===== config.mk =====
export PLATFORM = ihp-sg13g2
export DESIGN_NAME = imem_fetch_ctrl
export DESIGN_NICKNAME = d
export VERILOG_FILES = /design/src/rtl/imem_pkg.sv /design/src/rtl/imem_starve_ctr.sv /design/src/rtl/imem_fetch_ctrl.sv
export SDC_FILE = /design/constraint.sdc
export NUM_CORES = 1
export LEC_CHECK = 0
export BUFFER_PORTS_ARGS = -buffer_cell sg13g2_buf_2
export CELL_PAD_IN_SITES_DETAIL_PLACEMENT = 1
export CELL_PAD_IN_SITES_GLOBAL_PLACEMENT = 1
export CORE_UTILIZATION = 25
export DETAILED_ROUTE_END_ITERATION = 12
export PLACE_DENSITY_LB_ADDON = 0.1
export SKIP_CTS_REPAIR_TIMING = 1
export SLEW_MARGIN = 0
export SYNTH_ARGS = -nofsm -noshare
export SYNTH_HDL_FRONTEND = slang
export SYNTH_SLANG_ARGS = --single-unit

===== constraint.sdc =====
create_clock -name clk -period 1.35 [get_ports clk]
set_input_delay 0.27 -clock clk [delete_from_list [all_inputs] [get_ports clk]]
set_output_delay 0.27 -clock clk [all_outputs]
set_load 0.05 [all_outputs]

===== src/rtl/imem_pkg.sv =====
// Shared definitions for the instruction-memory fetch controller.
//   imem_state_e     : controller state (boot load / processor running)
//   IMEM_NOP         : instruction returned for out-of-range fetches
//   IMEM_ADDR_W_DEF  : default word-address width of the instruction memory
//   IMEM_DATA_W_DEF  : default instruction width
package imem_pkg;

  typedef enum logic {
    IMEM_LOAD = 1'b0,
    IMEM_RUN  = 1'b1
  } imem_state_e;

  localparam logic [31:0] IMEM_NOP        = 32'h0000_0000;
  localparam int unsigned IMEM_ADDR_W_DEF = 16;
  localparam int unsigned IMEM_DATA_W_DEF = 32;

endpackage


===== src/rtl/imem_starve_ctr.sv =====
// Saturating starvation counter for the loader port.
//   clk, rst : clock, asynchronous active-low reset
//   inc      : loader was denied this cycle
//   clr      : loader was served or withdrew its request
//   forced   : count has reached STARVE_MAX; this cycle belongs to the loader
// The count clears on the cycle it reports forced, so a continuously denied
// loader is served once every STARVE_MAX+1 cycles.
module imem_starve_ctr #(
  parameter int unsigned STARVE_MAX = 8
) (
  input  logic clk,
  input  logic rst,
  input  logic inc,
  input  logic clr,
  output logic forced
);

  localparam int unsigned CNT_W = $clog2(STARVE_MAX + 1);

  logic [CNT_W-1:0] cnt_q, cnt_d;

  assign forced = (cnt_q == CNT_W'(STARVE_MAX));

  always_comb begin
    cnt_d = cnt_q;
    if (clr || forced) begin
      cnt_d = '0;
    end else if (inc) begin
      cnt_d = cnt_q + CNT_W'(1);
    end
  end

  always_ff @(posedge clk or negedge rst) begin
    if (!rst) begin
      cnt_q <= '0;
    end else begin
      cnt_q <= cnt_d;
    end
  end

endmodule


===== src/rtl/imem_fetch_ctrl.sv =====
// Single-port instruction-memory controller. Shares the memory port between
// the processor fetch path and a program-loader write stream.
//
// Optional feature macro: IMEM_LOADER_EN
//   defined   : boot load in LOAD state, then RUN with fetch priority and a
//               starvation-bounded loader (patch writes).
//   undefined : loader removed, ld_ready = 0, mem_we = 0; the controller
//               enters RUN on the first clock after reset and the memory is
//               expected to be preloaded.
//
// Ports:
//   clk, rst              clock, asynchronous active-low reset
//   ld_valid/ld_ready     loader handshake; ld_addr/ld_data/ld_last payload
//   f_req/f_addr/f_gnt    fetch request, word address (PC), grant
//   f_valid/f_instr       fetch result, two cycles after the grant
//   cpu_run               processor release
//   fault                 sticky out-of-range fetch flag
//   mem_*                 memory port; mem_rdata valid the cycle after a read
module imem_fetch_ctrl
  import imem_pkg::*;
#(
  parameter int unsigned ADDR_W     = IMEM_ADDR_W_DEF,
  parameter int unsigned DATA_W     = IMEM_DATA_W_DEF,
  parameter int unsigned STARVE_MAX = 8
) (
  input  logic              clk,
  input  logic              rst,
  input  logic              ld_valid,
  output logic              ld_ready,
  input  logic [ADDR_W-1:0] ld_addr,
  input  logic [DATA_W-1:0] ld_data,
  input  logic              ld_last,
  input  logic              f_req,
  input  logic [31:0]       f_addr,
  output logic              f_gnt,
  output logic              f_valid,
  output logic [DATA_W-1:0] f_instr,
  output logic              cpu_run,
  output logic              fault,
  output logic              mem_en,
  output logic              mem_we,
  output logic [ADDR_W-1:0] mem_addr,
  output logic [DATA_W-1:0] mem_wdata,
  input  logic [DATA_W-1:0] mem_rdata
);

  imem_state_e state_q, state_d;

  logic              ld_acc;
  logic              f_oor;
  logic              s1_vld_q, s1_vld_d;
  logic              s1_oor_q, s1_oor_d;
  logic              f_valid_q, f_valid_d;
  logic [DATA_W-1:0] f_instr_q, f_instr_d;
  logic              fault_q, fault_d;

  assign f_oor = |f_addr[31:ADDR_W];

`ifdef IMEM_LOADER_EN
  logic starve_forced;
  logic ld_forced;
  logic starve_inc;
  logic starve_clr;

  // A forced slot only matters while the loader is still asking.
  assign ld_forced  = starve_forced & ld_valid;
  assign starve_inc = (state_q == IMEM_RUN) & ld_valid & ~ld_ready;
  assign starve_clr = ld_acc | ~ld_valid;

  imem_starve_ctr #(
    .STARVE_MAX (STARVE_MAX)
  ) u_starve (
    .clk    (clk),
    .rst    (rst),
    .inc    (starve_inc),
    .clr    (starve_clr),
    .forced (starve_forced)
  );
`else
  logic unused_ld;
  assign unused_ld = ^{ld_valid, ld_addr, ld_data, ld_last};
`endif

  // Arbitration and state transitions.
  always_comb begin
    state_d  = state_q;
    f_gnt    = 1'b0;
    ld_ready = 1'b0;
    ld_acc   = 1'b0;
`ifdef IMEM_LOADER_EN
    case (state_q)
      IMEM_LOAD: begin
        // Gated by rst so the port reads as not-ready while in reset.
        ld_ready = rst;
        if (ld_valid && ld_last) begin
          state_d = IMEM_RUN;
        end
      end
      IMEM_RUN: begin
        f_gnt    = f_req & ~ld_forced;
        ld_ready = ld_valid & (~f_req | ld_forced);
      end
      default: state_d = IMEM_LOAD;
    endcase
    ld_acc = ld_valid & ld_ready;
`else
    state_d = IMEM_RUN;
    f_gnt   = f_req & (state_q == IMEM_RUN);
`endif
  end

  // Memory port mux. An out-of-range fetch is granted but leaves the port idle.
  always_comb begin
    mem_en    = 1'b0;
    mem_we    = 1'b0;
    mem_addr  = f_addr[ADDR_W-1:0];
    mem_wdata = '0;
`ifdef IMEM_LOADER_EN
    if (ld_acc) begin
      mem_en    = 1'b1;
      mem_we    = 1'b1;
      mem_addr  = ld_addr;
      mem_wdata = ld_data;
    end else
`endif
    if (f_gnt && !f_oor) begin
      mem_en = 1'b1;
    end
  end

  // Two-stage return pipeline: stage 1 tracks the outstanding read while the
  // memory produces data, stage 2 registers the instruction.
  always_comb begin
    s1_vld_d  = f_gnt;
    s1_oor_d  = f_gnt & f_oor;
    f_valid_d = s1_vld_q;
    f_instr_d = f_instr_q;
    if (s1_vld_q) begin
      f_instr_d = s1_oor_q ? DATA_W'(IMEM_NOP) : mem_rdata;
    end
    fault_d = fault_q | (f_gnt & f_oor);
  end

  always_ff @(posedge clk or negedge rst) begin
    if (!rst) begin
      state_q   <= IMEM_LOAD;
      s1_vld_q  <= 1'b0;
      s1_oor_q  <= 1'b0;
      f_valid_q <= 1'b0;
      f_instr_q <= '0;
      fault_q   <= 1'b0;
    end else begin
      state_q   <= state_d;
      s1_vld_q  <= s1_vld_d;
      s1_oor_q  <= s1_oor_d;
      f_valid_q <= f_valid_d;
      f_instr_q <= f_instr_d;
      fault_q   <= fault_d;
    end
  end

  assign f_valid = f_valid_q;
  assign f_instr = f_instr_q;
  assign fault   = fault_q;
  assign cpu_run = (state_q == IMEM_RUN);

endmodule


==> flow_summary.json, run 1 <==
{
  "grt_first_pass_wirelength_um": 11600,
  "drt-total-wl_um": 8090,
  "clock_path_buffers": 2,
  "metal2Wirelength_um": 4350,
  "worstSetupPathType": "in2out",
  "skew_ps": 2.54,
  "synth.top_cells.by_area": "dfrbpq_1, mux2_1, buf_1, nor2b_1, nor4_2",
  "die-area_mm2": 0.0223,
  "drv_cap": 0,
  "synth_cells": 171,
  "dpl_cell_area_mm2": 0.00400,
  "crit_required_ps": 1080,
  "arrival_ps": 940,
  "die_y_um": 149,
  "timing.final.ws_setup_ps": 141,
  "initial_core_util_pct": 26.2,
  "cts_tree": "built",
  "yosys.area.top_type_share_pct": 55.4,
  "hold_class": "in2reg",
  "yosys.area.top_type": "dfrbpq_1",
  "synth_most_common_cell": "buf_1",
  "viasPerCell": 4.80,
  "grt_usage_pct": 4.97,
  "grt_max_degree": 9,
  "fin_crit_sh_pct": 89.6,
  "power.density_mw_per_mm2": 698,
  "wl_metal4_um": 18,
  "holdWs_ps": 245,
  "syn_to_final_growth_pct": 26.8,
  "synthTopCellsByCount": "buf_1, dfrbpq_1, mux2_1, nor2b_1, buf_2",
  "hold_viol": 0,
  "power_leakage_nw": 522,
  "taps": 0,
  "yosys_warnings": 1,
  "synth_area_mm2": 0.00327,
  "antenna_found_initial": 0,
  "setup_violations": 0,
  "max_freq_ghz": 0.827,
  "port_buffers": 87,
  "slew_headroom_pct": 90.2,
  "irDropWorstVdd_mv": 3.43,
  "path_common_cell": "buf_2",
  "critPathBufInv": 2,
  "clock-sinks": 37,
  "tns_ps": 0,
  "finalInstanceArea_mm2": 0.00415,
  "rsz0062_at_grt": "no",
  "wl_metal3_um": 3720,
  "first_global_vias": 1502,
  "synth_seq_cells": 37,
  "io_pins": 204,
  "start_kind": "primary input",
  "via_count": 1254,
  "place_ws_ps": 130,
  "nets": 377,
  "synth_cell_types": 14,
  "crit_path_end_kind": "output pin",
  "min_period_ps": 1210,
  "ys_seq_area_share_pct": 55.4,
  "slowest_delay_ps": 200,
  "slew_violations": 0,
  "clk_pin_slew_ps": 40,
  "drv_fanout": 0,
  "cts_buffers": 9,
  "core-area_mm2": 0.0125,
  "clk_latency_ps": 230,
  "path_cells": "buf_2, nor4_2, nand4_1, nor2_1, buf_2",
  "drt_first_pass_iters": 3,
  "wl_per_cell_um": 31.0,
  "synth.area.mux_share_pct": 17.7,
  "slowest_stage": "nand4_1",
  "grt_remaining_overflow": 0,
  "worstPathMaxFanout": 3,
  "cts-root-buf": "buf_4",
  "synth_compound_area_share_pct": 0.388,
  "drc_errors": 0,
  "tightest_slew_ps": 245,
  "synthFlopType": "dfrbpq_1",
  "antennaDiodeCount": 0,
  "synthSimpleGateAreaFrac_pct": 12.6,
  "outcome": "completed",
  "cpLargestDelayFamily": "simple AND/OR/NAND/NOR gates",
  "fp.dieW_um": 149,
  "ant_nets": 0,
  "synth_comb_area_leader": "multiplexers",
  "dpl.hpwl_um": 6720,
  "syn_area_per_cell_um2": 19.1,
  "drive_gt1_share_pct": 39.1,
  "drt-initial-drc-count": 44,
  "h-tree-depth": 3,
  "gp_congestion": 0.542,
  "synth_xor_area_share_pct": 0,
  "num_rows": 29
}
final timing paths:
check,startpoint,slack (ps),to,cells after the start
max in group asynchronous,rst,790,f_instr[11],2
min in group asynchronous,rst,260,f_instr[10],1
setup / recovery,f_addr[29],140,mem_en,5
setup reg to reg,f_valid_d,450,f_instr[7],2
hold / removal,f_req,240,f_valid_d,3
hold reg to reg,fault,280,fault,1
cells by family after synthesis:
logic type / count (synthesis)
mux: 32
buf+inv: 59
flops: 37
simple gates: 40
compound gates: 1
other cells: 2
cell type report:
class	count	area, um^2
Fill cell	888	8320
Multi-Input combinational cell	73	1010
Clock inverter	3	16.3
Sequential cell	37	1810
Tie cell	35	254
Timing Repair Buffer	103	924
Clock buffer	9	131
Inverter	1	5.44
power breakdown:
group          internal (W)  total (W)  switching [W]
logic              0.000222   0.000677       0.000455
clock network      0.000251   0.000516       0.000264
registers           0.00165    0.00170      0.0000502
cell usage in the layout, fill, tap and decap left out:
cell / count
tielo: 34
nand2_1: 1
tiehi: 1
buf_1: 14
buf_2: 88
nand4_1: 1
mux2_1: 32
nor2_1: 1
buf_4: 9
buf_8: 1
inv_1: 4
dfrbpq_1: 37
nor4_2: 4
and2_1: 1
a21o_1: 1
nor2b_1: 32
through the flow:
stage               std cells  total power, W  utilization (%)
finish                    261         0.00289             33.3
global route              261         0.00301             33.3
CTS                       261         0.00292             33.3
detailed placement        249         0.00240             32.1
global placement          249         0.00240             32.1
floorplan                 204         0.00224                -
metal layers:
metal	track usage [%]	share of wire, %
Metal5	0	0
Metal4	0.0619	0.22
Metal3	8.52	46
Metal2	11.6	54
registers in the layout, indices dropped and copies added (netlist names):
register and count:
cpu_run 1, f_instr 32, f_valid 1, f_valid_d 1
fault 1, s1_oor_q 1
worst register-to-register path: cells and delay by family, from the launching register on:
family                 cells  stage delay (ps)
buffers and inverters      1              270
DFF                        1              290
muxes                      1              220
No activity file was read; power rests on OpenSTA's default activity.
==> inputs of run 2 (changes only) <==
Settings changed: RECOVER_POWER from default to 100.
==> flow_summary.json, run 2 (synthesized netlist as in run 1, its figures left out) <==
{
  "path_cells": "buf_1, nor4_2, nand4_1, nor2_1, buf_2",
  "slowest_stage": "nand4_1",
  "grt_remaining_overflow": 0,
  "drive_gt1_share_pct": 23.8,
  "num_rows": 29,
  "slew_violations": 0,
  "fin_crit_sh_pct": 89.6,
  "first_global_vias": 1502,
  "io_pins": 204,
  "gr-usage-metal3_pct": 8.52,
  "outcome": "completed",
  "place_ws_ps": 130,
  "power_leakage_nw": 523,
  "worstPathMaxFanout": 3,
  "min_period_ps": 1210,
  "p_seq_share_pct": 59.6,
  "hold_class": "in2reg",
  "layout_commonest_cell": "buf_1",
  "internal_power_w": 0.00209,
  "drt-initial-drc-count": 35,
  "antenna_found_initial": 0,
  "tightest_slew_ps": 248,
  "drc_errors": 0,
  "fp.dieW_um": 149,
  "max_freq_ghz": 0.827,
  "grt.busiest_layer": "Metal2",
  "drt_first_pass_iters": 3,
  "drv_cap": 0,
  "n_fill_cell": 905,
  "irDropWorstVdd_mv": 3.26,
  "largest_reg_flops": 32,
  "slowest_delay_ps": 200,
  "taps": 0,
  "wl_per_cell_um": 30.8,
  "grt_first_pass_wirelength_um": 11600,
  "core-area_mm2": 0.0125,
  "arrival_ps": 940,
  "grt_max_degree": 9,
  "clk_latency_ps": 230,
  "cts_buffers": 9,
  "die-area_mm2": 0.0223,
  "ant_nets": 0,
  "metal4_usage_pct": 0.0619,
  "h-tree-depth": 3,
  "drt-total-wl_um": 8030,
  "nets": 377,
  "cts-root-buf": "buf_4",
  "via_count": 1260,
  "skew_ps": 2.41,
  "power_frac_comb_pct": 22.4,
  "start_kind": "primary input",
  "port_buffers": 87,
  "clock-sinks": 37,
  "clockPowerShare_pct": 18.0,
  "viasPerCell": 4.83,
  "hold_viol": 0,
  "grt_usage_pct": 4.97,
  "syn_to_final_growth_pct": 24.1,
  "crit_path_end_kind": "output pin",
  "dpl.hpwl_um": 6720,
  "clock_path_buffers": 2,
  "setup_violations": 0,
  "gp_congestion": 0.542,
  "power.density_mw_per_mm2": 703,
  "final_cell_mix": "buf_1, buf_2, dfrbpq_1",
  "timing.final.ws_setup_ps": 140,
  "p_switching_w": 0.000765,
  "switching_share_pct": 26.8,
  "grt_use_metal2_pct": 11.6,
  "initial_core_util_pct": 26.2,
  "clk_pin_slew_ps": 40,
  "die_y_um": 149,
  "cts_tree": "built",
  "worstSetupPathType": "in2out",
  "drv_fanout": 0,
  "crit_required_ps": 1080,
  "tns_ps": 0,
  "antennaDiodeCount": 0,
  "slew_headroom_pct": 90.1,
  "rsz0062_at_grt": "no"
}
-- run 2: metal layers --
metal | up-vias | wire, um
Metal2 | 573 | 4290
Metal5 | - | 0
Metal3 | 8 | 3720
Metal4 | 0 | 18
Metal1 | 679 | -
-- run 2: final cells by class --
cell class                 instances  area, um^2  area share, %
sequential                        37        1810           44.6
clock buffer                       9         131           3.22
timing repair buffer             103         836           20.6
inverter                           1        5.44          0.134
tie                               35         254           6.26
clock inverter                     3        16.3          0.402
multi-input combinational         73        1010           24.8
-- run 2: metrics by stage --
step | std cells | power [W] | cell area [um^2] | util (%) | hold WS (ps)
after floorplan | 204 | 0.00224 | 3510 | - | 192
after global placement | 249 | 0.00240 | 4000 | 32.1 | 275
after detailed placement | 249 | 0.00240 | 4000 | 32.1 | 278
after CTS | 261 | 0.00292 | 4150 | 33.3 | 240
after global routing | 261 | 0.00298 | 4060 | 32.6 | 254
final | 261 | 0.00285 | 4060 | 32.6 | 246
-- run 2: worst max-delay path: cells and delay by family --
kind	cells	cell delay, ps
AND/OR/NAND/NOR	3	440
buffers and inverters	2	230
-- run 2: path summary, 6_finish.rpt --
| check | from | end | slack [ps] | cells past startpoint |
|---|---|---|---|---|
| max in group asynchronous | rst | f_instr[11] | 720 | 2 |
| max | f_addr[29] | mem_en | 140 | 5 |
| max reg2reg | f_valid_d | f_instr[18] | 250 | 3 |
| min | f_req | f_valid_d | 250 | 3 |
| min in group asynchronous | rst | f_instr[10] | 330 | 1 |
| min reg2reg | fault | fault | 280 | 1 |
-- run 2: power by group through the flow --
stage | clock network (W) | registers (W) | logic [W]
after floorplan | 0 | 0.00195 | 0.000297
after global placement | 0 | 0.00172 | 0.000679
after global routing | 0.000586 | 0.00171 | 0.000679
after CTS | 0.000530 | 0.00171 | 0.000681
final | 0.000515 | 0.00170 | 0.000639
after detailed placement | 0 | 0.00172 | 0.000681
==> inputs of run 3 (changes only) <==
Settings changed: CTS_BUF_LIST from default to sg13g2_buf_16, CTS_CLUSTER_SIZE from default to 5.
==> flow_summary.json, run 3 (synthesized netlist as in run 1, its figures left out) <==
{
  "hold_viol": 0,
  "metal2Wirelength_um": 4350,
  "drt-initial-drc-count": 30,
  "finalPower_w": 0.00369,
  "p_seq_share_pct": 46.2,
  "gp_congestion": 0.542,
  "antenna_found_initial": 0,
  "clk_latency_ps": 160,
  "drive_gt1_share_pct": 23.8,
  "fp.dieW_um": 149,
  "antennaDiodeCount": 0,
  "die_y_um": 149,
  "clk_pin_slew_ps": 20,
  "drv_cap": 0,
  "wl_metal4_um": 23,
  "final_cell_mix": "buf_1, buf_2, dfrbpq_1",
  "irDropWorstVdd_mv": 6.31,
  "cts_tree": "built",
  "tns_ps": 0,
  "start_kind": "primary input",
  "layout_commonest_cell": "buf_1",
  "p_switching_w": 0.000873,
  "finalInstanceArea_mm2": 0.00434,
  "rsz0062_at_grt": "no",
  "wl_metal3_um": 3650,
  "fin_crit_sh_pct": 89.8,
  "dpl.hpwl_um": 6720,
  "cts-root-buf": "buf_16",
  "viasPerCell": 4.75,
  "h-tree-depth": 3,
  "power.density_mw_per_mm2": 851,
  "hold_class": "reg2reg",
  "syn_to_final_growth_pct": 32.6,
  "grt_remaining_overflow": 0,
  "io_pins": 204,
  "internal_power_w": 0.00282,
  "dp_cells": 249,
  "grt_usage_pct": 4.95,
  "num_rows": 29,
  "power_frac_comb_pct": 17.3,
  "clockPowerShare_pct": 36.5,
  "slowest_stage": "nand4_1",
  "n_fill_cell": 882,
  "crit_required_ps": 1080,
  "crit_path_end_kind": "output pin",
  "first_global_vias": 1497,
  "tightest_slew_ps": 245,
  "cpLargestDelayFamily": "simple AND/OR/NAND/NOR gates",
  "arrival_ps": 940,
  "slowest_delay_ps": 200,
  "largest_reg_flops": 32,
  "drt-total-wl_um": 8030,
  "drv_fanout": 0,
  "dpl_cell_area_mm2": 0.00400,
  "setup_violations": 0,
  "slew_violations": 0,
  "timing.final.ws_setup_ps": 138,
  "taps": 0,
  "switching_share_pct": 23.7,
  "worstPathMaxFanout": 3,
  "port_buffers": 87,
  "die-area_mm2": 0.0223,
  "place_ws_ps": 130,
  "wl_per_cell_um": 30.8,
  "worstSetupPathType": "in2out",
  "clock-sinks": 37,
  "critPathBufInv": 2,
  "skew_ps": 2.37,
  "nets": 377,
  "ant_nets": 0,
  "drc_errors": 0,
  "via_count": 1240,
  "max_freq_ghz": 0.825,
  "cts_buffers": 9,
  "slew_headroom_pct": 90.2,
  "fin_cells": 261,
  "initial_core_util_pct": 26.2,
  "grt_max_degree": 9,
  "outcome": "completed",
  "path_cells": "buf_1, nor4_2, nand4_1, nor2_1, buf_2",
  "power_leakage_nw": 515,
  "min_period_ps": 1210,
  "grt_first_pass_wirelength_um": 11600,
  "clock_path_buffers": 2,
  "core-area_mm2": 0.0125,
  "regToRegSetupSlack_ps": 260,
  "drt_first_pass_iters": 3
}
## run 3: cell types whose count changed in the layout (fill, tap and decap cells not counted)
cell	before	now
buf_4	9	0
buf_16	0	9
## run 3: final cells by class
type / count / area [um^2] / area share (%)
repair buffers: 103 / 836 / 19.3
tie cells: 35 / 254 / 5.86
clock buffers: 9 / 408 / 9.41
clock inverters: 3 / 16.3 / 0.376
flip-flops and latches: 37 / 1810 / 41.8
multi-input cells: 73 / 1010 / 23.2
inverters: 1 / 5.44 / 0.125
## run 3: final timing paths
kind	cells past startpoint	endpoint	from
max in group asynchronous	2	f_instr[11]	rst
hold reg to reg	1	fault	fault
setup reg to reg	3	f_instr[18]	f_valid_d
hold / removal	1	fault	fault
min in group asynchronous	1	f_instr[10]	rst
setup / recovery	5	mem_en	f_addr[29]
## run 3: routing by layer
layer / up-vias / GRT usage (%) / share of wire [%]
Metal5: - / 0 / 0
Metal4: 0 / 0.0619 / 0.29
Metal3: 10 / 8.28 / 45
Metal2: 549 / 11.8 / 54
Metal1: 681 / - / -
## run 3: power by group through the flow
stage | Clock (W) | Combinational (W) | Sequential (W)
4_1_cts | 0.00137 | 0.000681 | 0.00171
2_1_floorplan | 0 | 0.000297 | 0.00195
3_3_place_gp | 0 | 0.000679 | 0.00172
3_5_place_dp | 0 | 0.000681 | 0.00172
6_report | 0.00135 | 0.000639 | 0.00171
5_1_grt | 0.00142 | 0.000679 | 0.00172
## run 3: worst register-to-register path, delay by kind of cell, from the launching register on
kind | cells | stage delay, ps
buffers and inverters | 2 | 490
multiplexers | 1 | 220
flip-flops | 1 | 270
## run 3: per-stage QoR
step           hold WS, ps  utilization (%)
2_1_floorplan          192                -
3_5_place_dp           278             32.1
3_3_place_gp           275             32.1
4_1_cts                284             35.5
6_report               278             34.8
5_1_grt                300             34.8
